## config.mk

```make
export PLATFORM = asap7
export DESIGN_NAME = mu0_core
export DESIGN_NICKNAME = d
export VERILOG_FILES = /design/src/rtl/mu0_pkg.sv /design/src/rtl/mu0_alu.sv /design/src/rtl/mu0_core.sv
export SDC_FILE = /design/constraint.sdc
export NUM_CORES = 1
export LEC_CHECK = 0
export BUFFER_PORTS_ARGS = -buffer_cell BUFx2_ASAP7_75t_R
export CAP_MARGIN = 15
export CORE_UTILIZATION = 48
export CORNER = TC
export DETAILED_ROUTE_END_ITERATION = 8
export GPL_ROUTABILITY_DRIVEN = 1
export PLACE_DENSITY_LB_ADDON = 0.25
export SKIP_LAST_GASP = 1
export SLEW_MARGIN = 20
export SYNTH_ARGS = -nofsm -noshare
export SYNTH_HDL_FRONTEND = slang
export SYNTH_SLANG_ARGS = --single-unit
```

## constraint.sdc

```tcl
# times in ps, capacitances in fF
create_clock -name clk -period 497 [get_ports clk]
set_input_delay 24.85 -clock clk [delete_from_list [all_inputs] [get_ports clk]]
set_output_delay 24.85 -clock clk [all_outputs]
set_load 2 [all_outputs]
```

## src/rtl/mu0_pkg.sv

```systemverilog
// mu0_pkg: shared definitions for the MU0 accumulator CPU.
//   - opcode encodings OP_LDA..OP_STP (instr[15:12])
//   - FSM state encoding and ALU operation encoding
//   - default address width and a decode helper for memory-accessing opcodes
package mu0_pkg;

  localparam int ADDR_W_DEF = 12;

  localparam logic [3:0] OP_LDA = 4'h0;
  localparam logic [3:0] OP_STO = 4'h1;
  localparam logic [3:0] OP_ADD = 4'h2;
  localparam logic [3:0] OP_SUB = 4'h3;
  localparam logic [3:0] OP_JMP = 4'h4;
  localparam logic [3:0] OP_JGE = 4'h5;
  localparam logic [3:0] OP_JNE = 4'h6;
  localparam logic [3:0] OP_STP = 4'h7;

  typedef enum logic [1:0] {
    ST_FETCH = 2'd0,
    ST_EXEC  = 2'd1,
    ST_HALT  = 2'd2
  } state_t;

  typedef enum logic [1:0] {
    ALU_PASS = 2'd0,
    ALU_ADD  = 2'd1,
    ALU_SUB  = 2'd2
  } alu_op_t;

  // LDA, STO, ADD and SUB are the only opcodes that touch memory in EXEC.
  function automatic logic is_mem_op(input logic [3:0] op);
    return (op <= OP_SUB);
  endfunction

endpackage

```

## src/rtl/mu0_alu.sv

```systemverilog
// mu0_alu: combinational 16-bit datapath for the MU0 accumulator.
// Ports:
//   op  in  alu_op_t  PASS (y=b), ADD (y=a+b), SUB (y=a-b); carry/borrow dropped
//   a   in  16        accumulator value
//   b   in  16        memory read data
//   y   out 16        result to be loaded into the accumulator
module mu0_alu
  import mu0_pkg::*;
(
  input  alu_op_t     op,
  input  logic [15:0] a,
  input  logic [15:0] b,
  output logic [15:0] y
);

  // Select pass-through, modulo add or modulo subtract.
  always_comb begin
    y = b;
    case (op)
      ALU_PASS: y = b;
      ALU_ADD:  y = a + b;
      ALU_SUB:  y = a - b;
      default:  y = b;
    endcase
  end

endmodule

```

## src/rtl/mu0_core.sv

```systemverilog
// mu0_core: MU0 accumulator CPU, sole master of a combinational 16-bit word memory.
// Fetch/execute FSM: FETCH reads the instruction at pc, EXEC performs the operand
// access (LDA/STO/ADD/SUB) or the control action (JMP/JGE/JNE/STP/NOP).
// Each memory access is held for WAIT_CYCLES+1 cycles; data is taken on the last one.
// Optional feature macro: MU0_SINGLE_STEP_EN adds the stepRq input; FETCH then
// idles (memRq=0) until stepRq is seen, and runs exactly one instruction per request.
// Ports:
//   clk, reset           clock (rising edge), synchronous active-high reset
//   stepRq               single-step request (only with MU0_SINGLE_STEP_EN)
//   memRq, readNotWrite  memory request and direction (1 = read)
//   addr                 word address {zero-extend, pc or operand}
//   dataOut / dataIn     write data (= acc) / read data
//   halted, acc, pc      status and debug views
module mu0_core
  import mu0_pkg::*;
#(
  parameter int                ADDR_W      = ADDR_W_DEF,
  parameter logic [ADDR_W-1:0] RESET_PC    = '0,
  parameter int                WAIT_CYCLES = 0
) (
  input  logic              clk,
  input  logic              reset,
`ifdef MU0_SINGLE_STEP_EN
  input  logic              stepRq,
`endif
  output logic              memRq,
  output logic              readNotWrite,
  output logic [15:0]       addr,
  output logic [15:0]       dataOut,
  input  logic [15:0]       dataIn,
  output logic              halted,
  output logic [15:0]       acc,
  output logic [ADDR_W-1:0] pc
);

  localparam int              WC_W      = (WAIT_CYCLES > 0) ? $clog2(WAIT_CYCLES + 1) : 1;
  localparam logic [WC_W-1:0] WAIT_LAST = WC_W'(WAIT_CYCLES);

  state_t              state_r;
  logic [WC_W-1:0]     wait_cnt_r;
  logic [15:0]         ir_r;
  logic [15:0]         acc_r;
  logic [ADDR_W-1:0]   pc_r;
  logic                halted_r;

  logic [3:0]          opcode;
  logic [ADDR_W-1:0]   operand;
  logic                last_cycle;
  logic                fetch_en;
  alu_op_t             alu_op;
  logic [15:0]         alu_y;

  assign opcode     = ir_r[15:12];
  assign operand    = ir_r[ADDR_W-1:0];
  assign last_cycle = (wait_cnt_r == WAIT_LAST);

`ifdef MU0_SINGLE_STEP_EN
  // Remembers an accepted step request so a multi-cycle fetch keeps going after stepRq drops.
  logic step_go_r;
  assign fetch_en = step_go_r | stepRq;

  // Arm on a request seen in FETCH, disarm when the instruction's EXEC completes.
  always_ff @(posedge clk) begin
    if (reset) begin
      step_go_r <= 1'b0;
    end else if (state_r == ST_FETCH && stepRq) begin
      step_go_r <= 1'b1;
    end else if (state_r == ST_EXEC && (!is_mem_op(opcode) || last_cycle)) begin
      step_go_r <= 1'b0;
    end else begin
      step_go_r <= step_go_r;
    end
  end
`else
  assign fetch_en = 1'b1;
`endif

  // ALU operation follows the opcode; LDA and everything else pass dataIn through.
  always_comb begin
    alu_op = ALU_PASS;
    case (opcode)
      OP_ADD:  alu_op = ALU_ADD;
      OP_SUB:  alu_op = ALU_SUB;
      default: alu_op = ALU_PASS;
    endcase
  end

  mu0_alu u_alu (
    .op (alu_op),
    .a  (acc_r),
    .b  (dataIn),
    .y  (alu_y)
  );

  // Bus decode from state/ir; the memory is combinational so these cannot be registered.
  always_comb begin
    memRq        = 1'b0;
    readNotWrite = 1'b1;
    addr         = 16'(operand);
    if (reset) begin
      memRq = 1'b0;
    end else begin
      case (state_r)
        ST_FETCH: memRq = fetch_en;
        ST_EXEC:  memRq = is_mem_op(opcode);
        default:  memRq = 1'b0;
      endcase
    end
    if (state_r == ST_EXEC && opcode == OP_STO) begin
      readNotWrite = 1'b0;
    end else begin
      readNotWrite = 1'b1;
    end
    if (state_r == ST_FETCH) begin
      addr = 16'(pc_r);
    end else begin
      addr = 16'(operand);
    end
  end

  assign dataOut = acc_r;
  assign acc     = acc_r;
  assign pc      = pc_r;
  assign halted  = halted_r;

  // Fetch/execute FSM with the architectural registers.
  always_ff @(posedge clk) begin
    if (reset) begin
      state_r    <= ST_FETCH;
      wait_cnt_r <= '0;
      ir_r       <= 16'h0000;
      acc_r      <= 16'h0000;
      pc_r       <= RESET_PC;
      halted_r   <= 1'b0;
    end else begin
      case (state_r)
        ST_FETCH: begin
          if (fetch_en) begin
            if (last_cycle) begin
              ir_r       <= dataIn;
              pc_r       <= pc_r + ADDR_W'(1);
              wait_cnt_r <= '0;
              state_r    <= ST_EXEC;
            end else begin
              wait_cnt_r <= wait_cnt_r + WC_W'(1);
            end
          end else begin
            wait_cnt_r <= '0;
          end
        end
        ST_EXEC: begin
          if (is_mem_op(opcode)) begin
            if (last_cycle) begin
              if (opcode != OP_STO) begin
                acc_r <= alu_y;
              end else begin
                acc_r <= acc_r;
              end
              wait_cnt_r <= '0;
              state_r    <= ST_FETCH;
            end else begin
              wait_cnt_r <= wait_cnt_r + WC_W'(1);
            end
          end else begin
            // Control opcodes finish in one cycle; conditions use acc as it entered EXEC.
            wait_cnt_r <= '0;
            state_r    <= ST_FETCH;
            case (opcode)
              OP_JMP: pc_r <= operand;
              OP_JGE: if (!acc_r[15]) pc_r <= operand;
              OP_JNE: if (acc_r != 16'h0000) pc_r <= operand;
              OP_STP: begin
                halted_r <= 1'b1;
                state_r  <= ST_HALT;
              end
              default: pc_r <= pc_r;
            endcase
          end
        end
        ST_HALT: begin
          wait_cnt_r <= '0;
          state_r    <= ST_HALT;
        end
        default: begin
          wait_cnt_r <= '0;
          state_r    <= ST_FETCH;
        end
      endcase
    end
  end

endmodule
```

[Yosys cells after proc, flatten, opt, wreduce, memory -nomap -nowiden]
Index checks and enable logic that the tools add are counted.
Cells by class
  add/sub/neg operators: 4
  magnitude comparators: 1
  equality and inequality tests: 18
  mux-type cells: 20
  bitwise operators: 2
  reduce and logical (&&, ||, !) cells: 9
Operators by type and width (count)
  12-bit 2-to-1 mux: 5
  12-bit case mux with 3 select lines: 1
  16-bit case mux with 2 select lines: 1
  12-bit case mux with 2 select lines: 1
  16-bit adder: 1
  4-bit by 3-bit == test with 1-bit output (second input constant): 4
  16-bit nonzero test: 1
  16-bit subtractor: 1
  12-bit by 1-bit adder with 12-bit output (second input constant): 1
  3-bit != test (second input constant): 3
  4-bit by 2-bit == test with 1-bit output (second input constant): 2
  2-bit 2-to-1 mux: 4
  4-bit by 1-bit != test with 1-bit output (second input constant): 2
  2-bit case mux with 3 select lines: 1
  6-bit AND reduction: 1
  2-bit by 1-bit == test with 1-bit output (second input constant): 2
  2-bit == test (second input constant): 2
  4-bit by 1-bit == test with 1-bit output (second input constant): 1
  4-bit by 2-bit less-or-equal comparator with 1-bit output (second input constant): 1
  1-bit 2-to-1 mux: 4
  2-bit != test (second input constant): 2
  1-bit case mux with 2 select lines: 2
  2-bit case mux with 2 select lines: 1
  2-bit AND reduction: 2
  other kinds (7): 8
Word-level totals
  flip-flop bits (word level): 48
  input port bits: 18
  output and inout port bits: 63
  logic and storage cells: 60

[Logic depth before layout (Yosys ltp)]
Gate-level depths: netlist of run 1.
  depth in word-level cells: 5
  gate-level depth with buffers: 16
  gate-level depth less buffers: 15

[By module]
From an unflattened synthesis of run 1, not the netlist that was laid out.
Second synthesis, totals
  cells, all modules: 539
  area total of the unflattened synthesis: 63.190 µm²
Modules (own cells, without submodules)
  mu0_core: instances 1, cells an instance 296, area an instance 36.173 µm², sequential area each 13.705 µm²
  mu0_alu: instances 1, cells an instance 243, area an instance 27.017 µm², sequential area each 0.000 µm²

[Worst setup path before layout of run 1]
No wires, ideal clock.
  path kind: flip-flop to flip-flop
  start point: register ir_r[14]
  end point: register acc_r[12] (netlist: acc[12])
  setup time: 6.8 ps
  data arrival time: 520.9 ps
  data required time: 490.2 ps
  setup slack: -30.7 ps
  stages on the path, launching flop included: 17
  path buffers: 1
  clock period less this slack: 527.7 ps
  cells stage by stage: DFFHQNx1 -> INVx1 -> OR4x2 -> BUFx4f -> AND2x2 -> XNOR2x2 -> FAx1 -> INVx1 -> OA31x2 -> OA33x2 -> OA21x2 -> OA22x2 -> OA21x2 -> OA21x2 -> XNOR2x1 -> OR4x1 -> OA211x2
Between the ends
  longest elaborated chain between the ends: 4
  elaborated cells on any way between the ends: 9
  those cells by class: order compare (1); eq/ne (5); mux (2); reduce/logical (1)
Ends and longest elaborated chain
  start: declaration: RTL line mu0_core.sv:41  | logic [15:0] ir_r;
  start signal: assignment: RTL line mu0_core.sv:140  | ir_r <= dataIn;
  4-bit by 2-bit == test with 1-bit output: RTL line mu0_core.sv:81  | case (opcode)
  2-bit case mux with 2 select lines: RTL line mu0_core.sv:81
  2-bit == test or 2-bit by 1-bit == test with 1-bit output (tied branches): RTL line mu0_alu.sv:19  | case (op)
  16-bit case mux with 2 select lines: RTL line mu0_alu.sv:19
  end signal: assignment: RTL line mu0_core.sv:155  | acc_r <= alu_y;
  end signal: assignment: RTL line mu0_core.sv:157  | acc_r <= acc_r;
  end: declaration: RTL line mu0_core.sv:42  | logic [15:0] acc_r;
Parallel ways exist; a longest one is shown, timed or not.
A chain may end at the register's enable or synchronous reset.

[Final worst setup path of run 1]
Ends and elaborated chain as after synthesis.

==> results of run 1 <==
## cell usage after synthesis, types with 9 or more instances
| master | instances |
|---|---|
| MAJx2 | 9 |
| INVx1 | 60 |
| OA211x2 | 24 |
| NAND2x1 | 34 |
| AND2x2 | 27 |
| OA21x2 | 47 |
| BUFx2 | 45 |
| OAI21x1 | 10 |
| NOR2x1 | 12 |
| OR4x1 | 9 |
| AND4x1 | 11 |
| DFFHQNx1 | 47 |
| AND3x1 | 15 |
| XNOR2x2 | 23 |
| AOI21x1 | 13 |
| OR2x2 | 11 |
| OR3x1 | 34 |
| AO21x1 | 35 |
## cells in the final DEF (no fill, tap or decap), drive strengths merged
| cell | count |
|---|---|
| FA | 1 |
| NOR2 | 12 |
| OR2 | 14 |
| AO31 | 1 |
| OA211 | 24 |
| BUF | 109 |
| AND3 | 16 |
| AO22 | 7 |
| MAJ | 11 |
| AOI22 | 1 |
| NOR3 | 4 |
| AND2 | 27 |
| OR3 | 36 |
| XOR2 | 7 |
| AO32 | 1 |
| OA33 | 2 |
| TIELO | 4 |
| OAI21 | 10 |
| AOI21 | 13 |
| AO221 | 7 |
| AO21 | 35 |
| DFFHQN | 47 |
| AOI211 | 3 |
| NAND2 | 34 |
| OA31 | 2 |
| OR4 | 10 |
| NAND3 | 1 |
| XNOR2 | 30 |
| OAI22 | 1 |
| OA22 | 1 |
| OA21 | 47 |
| INV | 64 |
| OR5 | 3 |
| AND4 | 13 |
| AND5 | 4 |
## logic make-up (layout without fill, tap and decap cells)
kind of cell / Yosys count / after routing / synth area share (%)
DFF: 47 / 47 / 21.9
xor gates and xnor gates: 37 / 37 / 9.63
AOI/OAI and AO/OA: 155 / 155 / 27.6
adders and majority gates: 12 / 12 / 2.67
buffers and inverters: 118 / 173 / 11.9
other: 1 / 4 / 0.0698
and+or+nand+nor: 174 / 174 / 26.3
## flip-flops by register name, indices dropped and copies added, names as in the netlist
| name | cells |
|---|---|
| ir_r | 16 |
| pc | 12 |
| halted | 1 |
| state_r | 2 |
| acc | 16 |
## through the flow
step	TNS (ps)	utilization [%]	cells
2_1_floorplan	-29.6	-	547
3_3_place_gp	0	52.5	670
3_5_place_dp	-4.31	52.5	670
4_1_cts	0	53.6	681
5_1_grt	-4.34	53.9	686
6_report	0	53.9	686
## metal layers
| layer | vias to the layer above | part of all wire, % | routed length, um | global-route usage, % |
|---|---|---|---|---|
| M1 | 1962 | - | - | - |
| M2 | 2733 | 39 | 545 | 22.0 |
| M3 | 295 | 48 | 663 | 19.1 |
| M4 | 45 | 9.6 | 133 | 1.95 |
| M5 | 0 | 2.8 | 38 | 2.20 |
| M6 | 0 | 0 | 0 | 0 |
| M7 | - | 0 | 0 | 0 |
## repair_timing
item | in CTS | in global routing
hold buffers | 2 | 0
setup endpoints to repair | 2 | 2
setup buffers | 1 | 5
pin swaps | 0 | 8
gates resized for setup | 0 | 2
cloned | 0 | 0
hold endpoints to repair | 5 | 0
## report_power, final
group	leakage, nW	switching [W]	internal, W
clock	1.57	0.0000425	0.0000409
sequential	10.6	0.0000116	0.000123
combinational	50.4	0.0000775	0.0000815
total	62.5	0.000132	0.000246
## cell type report
cell class / count / share of cell area [%]
inverter: 62 / 3.97
tap: 84 / 3.51
clock buffer: 6 / 1.36
tie: 4 / 0.251
sequential: 47 / 19.7
clock inverter: 2 / 0.293
multi-input combinational: 378 / 59.6
timing repair buffer: 103 / 11.3
## worst paths after layout
check	startpoint	endpoint	slack, ps
worst max-delay path	ir_r[14]$_SDFFE_PP0P_	acc[12]$_SDFFE_PP0P_	7
worst min-delay path	dataIn[10]	ir_r[10]$_SDFFE_PP0P_	3
worst max register to register	ir_r[14]$_SDFFE_PP0P_	acc[12]$_SDFFE_PP0P_	7
worst min register to register	halted$_SDFFE_PP0P_	halted$_SDFFE_PP0P_	53
==> flow_summary.json, run 1 <==
{
  "worst-slew-pin-transition_ps": 169,
  "hold_class": "in -> reg",
  "die_y_um": 13.4,
  "grt_pass1_wl_um": 2210,
  "postPlaceCellArea_um2": 67.8,
  "synthesis.area_um2": 62.7,
  "max-cap-violations": 0,
  "max_freq_ghz": 2.04,
  "grt_start_max_net_pins": 39,
  "tritoncts": "built",
  "fin_ws_ps": 7.39,
  "post-place-ws_ps": -2.71,
  "hpwl_um": 1050,
  "synth_area_leaders": "DFFHQNx1 (22%), OA21x2 (7.6%), XNOR2x2 (5.9%)",
  "routed_via_density": 7.34,
  "final_net_count": 620,
  "overflow": 0,
  "grt_pass1_vias": 4680,
  "grt_usage_pct": 9.36,
  "areaGrowthSynthToFinish_pct": 11.1,
  "ff2ff_path_depth": 15,
  "cts_buffers": 5,
  "yosysSeqAreaShare_pct": 21.9,
  "synthArstFlopShare_pct": 0,
  "crit_chain": "INVx2 > OR4x2 > AND2x4 > XNOR2x2 > FAx1 > INVx1 > OA31x2 > OA33x2 > OA21x2 > OA22x2 > OA21x2 > OA21x2 > XNOR2x1 > OR4x1 > OA211x2",
  "path_class": "reg -> reg",
  "fin_hold_ws_ps": 2.97,
  "finalSetupViolations": 0,
  "total_power_w": 0.000377,
  "slew_viol_final": 0,
  "synth-seq-cells": 47,
  "num_vias": 5035,
  "worst_path_max_delay_cell": "DFFHQNx1",
  "routed_wl_um": 1380,
  "antenna_left": 0,
  "htreeDepth": 2,
  "rsz0062_at_grt": "true",
  "ys_warn_count": 1,
  "yosysTopAreaCellShare_pct": 21.9,
  "path_clk_slew_ps": 31,
  "max_slew_margin_pct": 47.2,
  "postLayoutCellArea_um2": 69.7,
  "seq_area_um2": 13.7,
  "multi_input_area_um2": 41.6,
  "placementRows": 42,
  "gp_congestion": 0.549,
  "io_pins": 81,
  "ir_worst_vdd_mv": 2.18,
  "drive_gt1_share_pct": 46.7,
  "die_area_um2": 180,
  "dr.pass1.iters": 4,
  "drc": 0,
  "min_path_cells": 2,
  "startpoint_type": "flop",
  "fin_skew_ps": 4.02,
  "clk_latency_ps": 60,
  "antennaDiodeCount": 0,
  "period_share_pct": 98.5,
  "synthesis.instances": 544,
  "leakagePower_nw": 62.6,
  "critPathTopFamily": "compound AO/OA/AOI/OAI gates",
  "cts_sinks": 47,
  "path_common_cell": "OA21x2",
  "synth.largest_area_cell": "DFFHQNx1",
  "nFillCells": 717,
  "post_drt_wl_per_cell_um": 2.01,
  "cp_num_buf_inv": 2,
  "port_buffers": 76,
  "root_buffer": "BUFx4",
  "status": "completed",
  "critPathMaxStageDelay_ps": 62,
  "cts.path.max_buffers": 2,
  "period_minus_slack_ps": 490,
  "drtIter0Drc": 85,
  "endpoint_kind": "flop",
  "yosysUniqueCellTypes": 49,
  "crit_arrival_ps": 547,
  "worstPathMaxFanout": 3,
  "hold_viol_final": 0,
  "core_um2": 129,
  "crit_required_ps": 554,
  "crit_cells": 15,
  "die_width_um": 13.4,
  "syn_avg_cell_area_um2": 0.115,
  "initial_utilization_pct": 48.5,
  "power.density_nw_per_um2": 5410,
  "synth_flop_cell": "DFFHQNx1"
}
Power figures use the tool's default switching activity.
==> inputs of run 2 (changes only) <==
- ABC_AREA: not set -> 1
- CELL_PAD_IN_SITES_DETAIL_PLACEMENT: not set -> 1
- CELL_PAD_IN_SITES_GLOBAL_PLACEMENT: not set -> 1
- CORE_UTILIZATION: 48 -> 40
- PLACE_DENSITY: not set -> 0.83
- PLACE_DENSITY_LB_ADDON: 0.25 -> not set
==> run 2 against run 1 <==
Hold slack gained 2.1 ps. Critical path depth unchanged. Critical path type unchanged. Synthesized cell count rose by 9.4%. Sequential power shrank 3%. Combinational power fell by 8%. First-iteration DRC count fell by 24%.
==> flow_summary.json, run 2 <==
{
  "r2r_setup_slack_ps": 59,
  "core_um2": 163,
  "critPathMaxStageDelay_ps": 77,
  "drt-m2-wl_um": 613,
  "crit_arrival_ps": 487,
  "min_path_cells": 4,
  "antenna_left": 0,
  "yosysUniqueCellTypes": 37,
  "nFillCells": 1158,
  "status": "completed",
  "synth_area_leaders": "DFFHQNx1 (21%), AOI21x1 (8.9%), NOR2x1 (8.4%)",
  "cts_sinks": 47,
  "final_common_cell": "BUFx2",
  "p_int_w": 0.000227,
  "min_to": "acc[14]$_SDFFE_PP0P_",
  "crit_cells": 15,
  "routed_via_density": 6.99,
  "grt_start_max_net_pins": 31,
  "synthArstFlopShare_pct": 0,
  "power.density_nw_per_um2": 4900,
  "wl_m3_um": 855,
  "highest_layer": "M5",
  "tritoncts": "built",
  "final_net_count": 678,
  "grt_pass1_wl_um": 2550,
  "drtIter0Drc": 65,
  "yosysMostFrequentCell": "INVx1",
  "post_drt_wl_per_cell_um": 2.16,
  "critPathTopFamily": "simple AND/OR/NAND/NOR gates",
  "initial_utilization_pct": 40.8,
  "max_slew_margin_pct": 50.5,
  "io_pins": 81,
  "die_width_um": 14.9,
  "worst-slew-pin-transition_ps": 159,
  "root_buffer": "BUFx4",
  "crit_required_ps": 547,
  "drive_gt1_share_pct": 31.4,
  "endpoint_kind": "flop",
  "fin_skew_ps": 4.95,
  "yosysTopAreaCellShare_pct": 20.6,
  "r2r-start": "ir_r[13]$_SDFFE_PP0P_",
  "dr_wl_m4_um": 114,
  "post-route-util_pct": 45.5,
  "slew_viol_final": 0,
  "max-cap-violations": 0,
  "cts_resized": 0,
  "die_y_um": 14.9,
  "grt_pass1_vias": 5176,
  "path_class": "reg -> reg",
  "syn_avg_cell_area_um2": 0.112,
  "gp_congestion": 0.587,
  "swShare_pct": 37.6,
  "r2r-end": "acc[15]$_SDFFE_PP0P_",
  "cts_buffers": 5,
  "multi_input_area_um2": 45.8,
  "period_minus_slack_ps": 438,
  "hp-start": "dataIn[14]",
  "overflow": 0,
  "max_freq_ghz": 2.29,
  "synth-seq-cells": 47,
  "rsz0062_at_grt": "false",
  "clk_latency_ps": 62,
  "startpoint_type": "flop",
  "routed_wl_um": 1630,
  "cts.path.max_buffers": 2,
  "die_area_um2": 222,
  "dr.pass1.iters": 3,
  "path_clk_slew_ps": 32,
  "ir_worst_vdd_mv": 1.37,
  "leakagePower_nw": 63.6,
  "hold_class": "in -> reg",
  "yosysSeqAreaShare_pct": 20.6,
  "pwr-share-clk_pct": 23.6,
  "layout_common_cells": "BUFx2 (91), INVx1 (74), NOR2x1 (64)",
  "grt_usage_pct": 8.87,
  "ys_warn_count": 1,
  "pwr-share-comb_pct": 40.3,
  "areaGrowthSynthToFinish_pct": 11.7,
  "synth_flop_cell": "DFFHQNx1",
  "hpwl_um": 1290,
  "synthTopCellsByCount": "INVx1 (74), NOR2x1 (64), AO21x1 (57), NAND2x1 (57), AOI21x1 (51)",
  "hold_viol_final": 0,
  "cp_num_buf_inv": 1,
  "seq_area_um2": 13.7,
  "htreeDepth": 2,
  "num_vias": 5274,
  "finalSetupTns_ps": 0,
  "antennaDiodeCount": 0,
  "port_buffers": 76,
  "synthesis.instances": 595,
  "crit_chain": "NOR2x2 > NAND2x2 > BUFx3 > NAND2x1 > NAND3x1 > NOR2x1 > OAI21x1 > NAND2x1 > NAND3x1 > NOR2x1 > NOR2x1 > NAND2x1 > OAI21x1 > OAI21x1 > AOI21x1",
  "synthesis.area_um2": 66.5,
  "finalSetupViolations": 0,
  "startpoint": "ir_r[13]$_SDFFE_PP0P_",
  "p_switching_w": 0.000137,
  "synth.largest_area_cell": "DFFHQNx1",
  "drc": 0,
  "p_seq_share_pct": 36.1,
  "worst_path_max_delay_cell": "DFFHQNx1",
  "worstPathMaxFanout": 14,
  "placementRows": 47,
  "ff2ff_path_depth": 15,
  "period_share_pct": 88.0
}
[run 2: cell type report]
class                           count  area share (%)
Tie cell                            4           0.236
Timing Repair Buffer              100            10.0
Multi-Input combinational cell    427            61.7
Tap cell                           94            3.69
Sequential cell                    47            18.5
Clock inverter                      1           0.137
Inverter                           74            4.36
Clock buffer                        7            1.43
[run 2: worst reg2reg max path: stages, from the launching register on]
cell and delay, ps:
DFFHQNx1 77, NOR2x2 25, NAND2x2 20, BUFx3 41
NAND2x1 41, NAND3x1 36, NOR2x1 24, OAI21x1 19
NAND2x1 29, NAND3x1 32, NOR2x1 16, NOR2x1 13
NAND2x1 13, OAI21x1 16, OAI21x1 13, AOI21x1 12
[run 2: kinds of logic (layout without fill, tap and decap cells)]
| logic type | count (synthesis) | count (layout) | synth area share (%) |
|---|---|---|---|
| simple gates | 205 | 205 | 31.1 |
| fa+ha+maj | 2 | 2 | 0.504 |
| compound gates | 198 | 198 | 31.9 |
| flops | 47 | 47 | 20.6 |
| other cells | 1 | 4 | 0.0658 |
| buf+inv | 120 | 182 | 10.4 |
| xor+xnor | 22 | 22 | 5.35 |
[run 2: metal layers]
layer,global-route usage (%),up-vias
M7,0,-
M6,0,0
M5,2.29,0
M4,1.78,44
M3,19.7,265
M2,18.7,2919
M1,-,2046
[run 2: what timing repair did]
action	4_1_cts	5_1_grt
endpoints found under the hold margin	15	0
hold buffers	15	0
setup buffers	0	0
[run 2: power by group through the flow]
stage / clock [W] / sequential, W / combinational, W
3_5_place_dp: 0 / 0.000136 / 0.000145
5_1_grt: 0.0000900 / 0.000132 / 0.000153
6_report: 0.0000859 / 0.000131 / 0.000146
4_1_cts: 0.0000863 / 0.000131 / 0.000147
2_1_floorplan: 0 / 0.000134 / 0.000122
3_3_place_gp: 0 / 0.000136 / 0.000142
[run 2: worst max path at each step]
stage | endpoint | slack [ps]
after global placement | acc[15]$_SDFFE_PP0P_ | 76
after global routing | acc[15]$_SDFFE_PP0P_ | 45
after detailed placement | acc[15]$_SDFFE_PP0P_ | 68
after floorplan | acc[10]$_SDFFE_PP0P_ | 106
after CTS | acc[15]$_SDFFE_PP0P_ | 63
final | acc[15]$_SDFFE_PP0P_ | 59
[run 2: through the flow]
stage          total power (W)  setup WS (ps)  instances  area (um2)  hold WS [ps]
4_1_cts               0.000365           63.1        754        74.2          3.99
6_report              0.000363           59.4        754        74.2          5.02
3_5_place_dp          0.000281           67.6        731        72.0          53.2
3_3_place_gp          0.000278           76.5        731        72.0          53.3
2_1_floorplan         0.000256            106        598        66.6          31.9
5_1_grt               0.000375           44.7        754        74.2          2.48
==> inputs of run 3 (changes only) <==
- CORE_UTILIZATION: 40 -> 48
- PLACE_DENSITY: 0.83 -> 0.92
- SYNTH_HIERARCHICAL: not set -> 1
- SYNTH_MINIMUM_KEEP_SIZE: not set -> 0
- clock period: 497 -> 530 ps (I/O delays scaled with it)
==> run 3 against run 2 <==
Highest routed layer unchanged. Setup slack got worse by 49 ps. Wire length rose by 3.0%. Critical path depth rose by 6. Register-to-register slack got worse by 49 ps. Hold slack improved by 1.4 ps. Total power fell by 5.6%. Final cell count rose by 4.0%.
==> flow_summary.json, run 3 <==
{
  "drtIter0Drc": 46,
  "htreeDepth": 2,
  "status": "completed",
  "rsz0062_at_grt": "true",
  "placementRows": 43,
  "tritoncts": "built",
  "period_minus_slack_ps": 520,
  "gp_congestion": 0.560,
  "grt_start_max_net_pins": 38,
  "path_class": "reg -> reg",
  "cts.path.max_buffers": 2,
  "hold_viol_final": 0,
  "antenna_left": 0,
  "grt_pass1_vias": 5235,
  "core_um2": 138,
  "endpoint_kind": "flop",
  "synth.largest_area_cell": "DFFHQNx1",
  "grt_pass1_wl_um": 2510,
  "path_clk_slew_ps": 30,
  "leakagePower_nw": 64.4,
  "place_inst": 759,
  "yosysUniqueCellTypes": 39,
  "hpwl_um": 1280,
  "wl_m3_um": 864,
  "cts_sinks": 47,
  "synthArstFlopShare_pct": 0,
  "antennaDiodeCount": 0,
  "worstPathMaxFanout": 13,
  "layout_common_cells": "INVx1 (96), BUFx2 (81), NAND2x1 (69)",
  "die_area_um2": 195,
  "syn_avg_cell_area_um2": 0.109,
  "die_width_um": 13.9,
  "clk_latency_ps": 59,
  "max_slew_margin_pct": 46.2,
  "dr_wl_m4_um": 128,
  "post_drt_wl_per_cell_um": 2.14,
  "routed_via_density": 6.96,
  "final_net_count": 717,
  "port_buffers": 76,
  "cts_buffers": 5,
  "synthesis.area_um2": 68.5,
  "max_freq_ghz": 1.92,
  "synth_area_leaders": "DFFHQNx1 (20%), AOI21x1 (9.4%), NAND2x1 (8.8%)",
  "crit_required_ps": 590,
  "drt-m2-wl_um": 640,
  "slew_viol_final": 0,
  "period_share_pct": 98.1,
  "postLayoutCellArea_um2": 76.4,
  "final_common_cell": "INVx1",
  "hold_class": "in -> reg",
  "startpoint_type": "flop",
  "grt_usage_pct": 9.88,
  "yosysMostFrequentCell": "INVx1",
  "power.density_nw_per_um2": 4490,
  "ir_worst_vdd_mv": 1.67,
  "post-route-util_pct": 55.4,
  "nFillCells": 1079,
  "die_y_um": 13.9,
  "max-cap-violations": 0,
  "multi_input_area_um2": 46.8,
  "synth_flop_cell": "DFFHQNx1",
  "finalSetupTns_ps": 0,
  "seq_area_um2": 13.7,
  "fin_skew_ps": 3.40,
  "initial_utilization_pct": 49.7,
  "crit_arrival_ps": 579,
  "fin_ws_ps": 10.3,
  "ys_warn_count": 33,
  "postPlaceCellArea_um2": 74.1,
  "io_pins": 81,
  "root_buffer": "BUFx4",
  "synthesis.instances": 629,
  "overflow": 0,
  "finalSetupViolations": 0,
  "routed_wl_um": 1680,
  "yosysSeqAreaShare_pct": 20.0,
  "num_vias": 5456,
  "instances_no_fill": 784,
  "drive_gt1_share_pct": 30.2,
  "areaGrowthSynthToFinish_pct": 11.5,
  "synthTopCellsByCount": "INVx1 (97), NAND2x1 (69), NOR2x1 (67)",
  "worst-slew-pin-transition_ps": 172,
  "drc": 0,
  "dr.pass1.iters": 4,
  "synth-seq-cells": 47,
  "yosysTopAreaCellShare_pct": 20.0,
  "post-place-ws_ps": -7.58
}
-- run 3: power breakdown --
group / internal (W) / switching, W / leakage (nW)
logic: 0.0000635 / 0.0000956 / 52.9
clock network: 0.0000228 / 0.0000389 / 0.964
registers: 0.000115 / 0.00000738 / 10.6
-- run 3: routing by layer --
| metal | global-route usage (%) | share of wire (%) | vias to the layer above |
|---|---|---|---|
| M1 | - | - | 2137 |
| M2 | 22.0 | 38 | 2993 |
| M3 | 21.4 | 52 | 278 |
| M4 | 2.08 | 7.6 | 48 |
| M5 | 2.04 | 2.4 | 0 |
| M6 | 0 | 0 | 0 |
| M7 | 0 | 0 | - |
-- run 3: stage by stage --
stage / total power (W) / hold WS [ps]
after global placement: 0.000277 / 61.4
after CTS: 0.000339 / 4.26
final: 0.000343 / 6.47
after floorplan: 0.000256 / 33.6
after detailed placement: 0.000281 / 60.8
after global routing: 0.000354 / 4.18
-- run 3: worst max-delay path, cell delays in order, from the launching register on --
cell      delay [ps]
DFFHQNx1          71
INVx2             18
AND4x1            35
INVx2             14
NOR2x2            14
BUFx6f            27
INVx3             25
OAI21x1           29
BUFx3             31
AO21x1            25
AOI21x1           13
NOR2x1            18
NOR2x1            24
AOI21x1           31
NOR2x1            22
NOR2x1            14
AOI21x1           12
OAI21x1           19
NAND2x2            9
INVx1             10
NAND2x1            8
OA211x2           40
-- run 3: logic make-up (layout without fill, tap and decap cells) --
family / count (synthesis) / in the layout / synth area share [%]
buf+inv: 146 / 212 / 11.8
other cells: 1 / 4 / 0.0638
flops: 47 / 47 / 20.0
fa+ha+maj: 2 / 2 / 0.596
simple gates: 227 / 227 / 33.0
compound gates: 188 / 188 / 30.2
xor+xnor: 18 / 18 / 4.30
-- run 3: timing repair --
action                                  CTS  global route
hold endpoints to repair                  8             0
setup buffers                             1            11
hold buffers                              5             0
gates resized for setup                   1             2
pin swaps                                 0             5
endpoints found under the setup margin    3             7
-- run 3: worst paths after layout --
kind,from,end,slack (ps),cells after the start
worst max-delay path,ir_r[12]$_SDFFE_PP0P_,acc[15]$_SDFFE_PP0P_,10,21
worst min-delay path,dataIn[14],ir_r[14]$_SDFFE_PP0P_,6,2
worst max register to register,ir_r[12]$_SDFFE_PP0P_,acc[15]$_SDFFE_PP0P_,10,21
worst min register to register,pc[10]$_SDFFE_PP0P_,pc[10]$_SDFFE_PP0P_,68,3
-- run 3: cell type report --
class	count	share of cell area [%]
Multi-Input combinational cell	435	61.2
Sequential cell	47	17.9
Timing Repair Buffer	100	10.1
Inverter	104	6.18
Tap cell	86	3.28
Clock buffer	6	0.821
Clock inverter	2	0.248
Tie cell	4	0.229
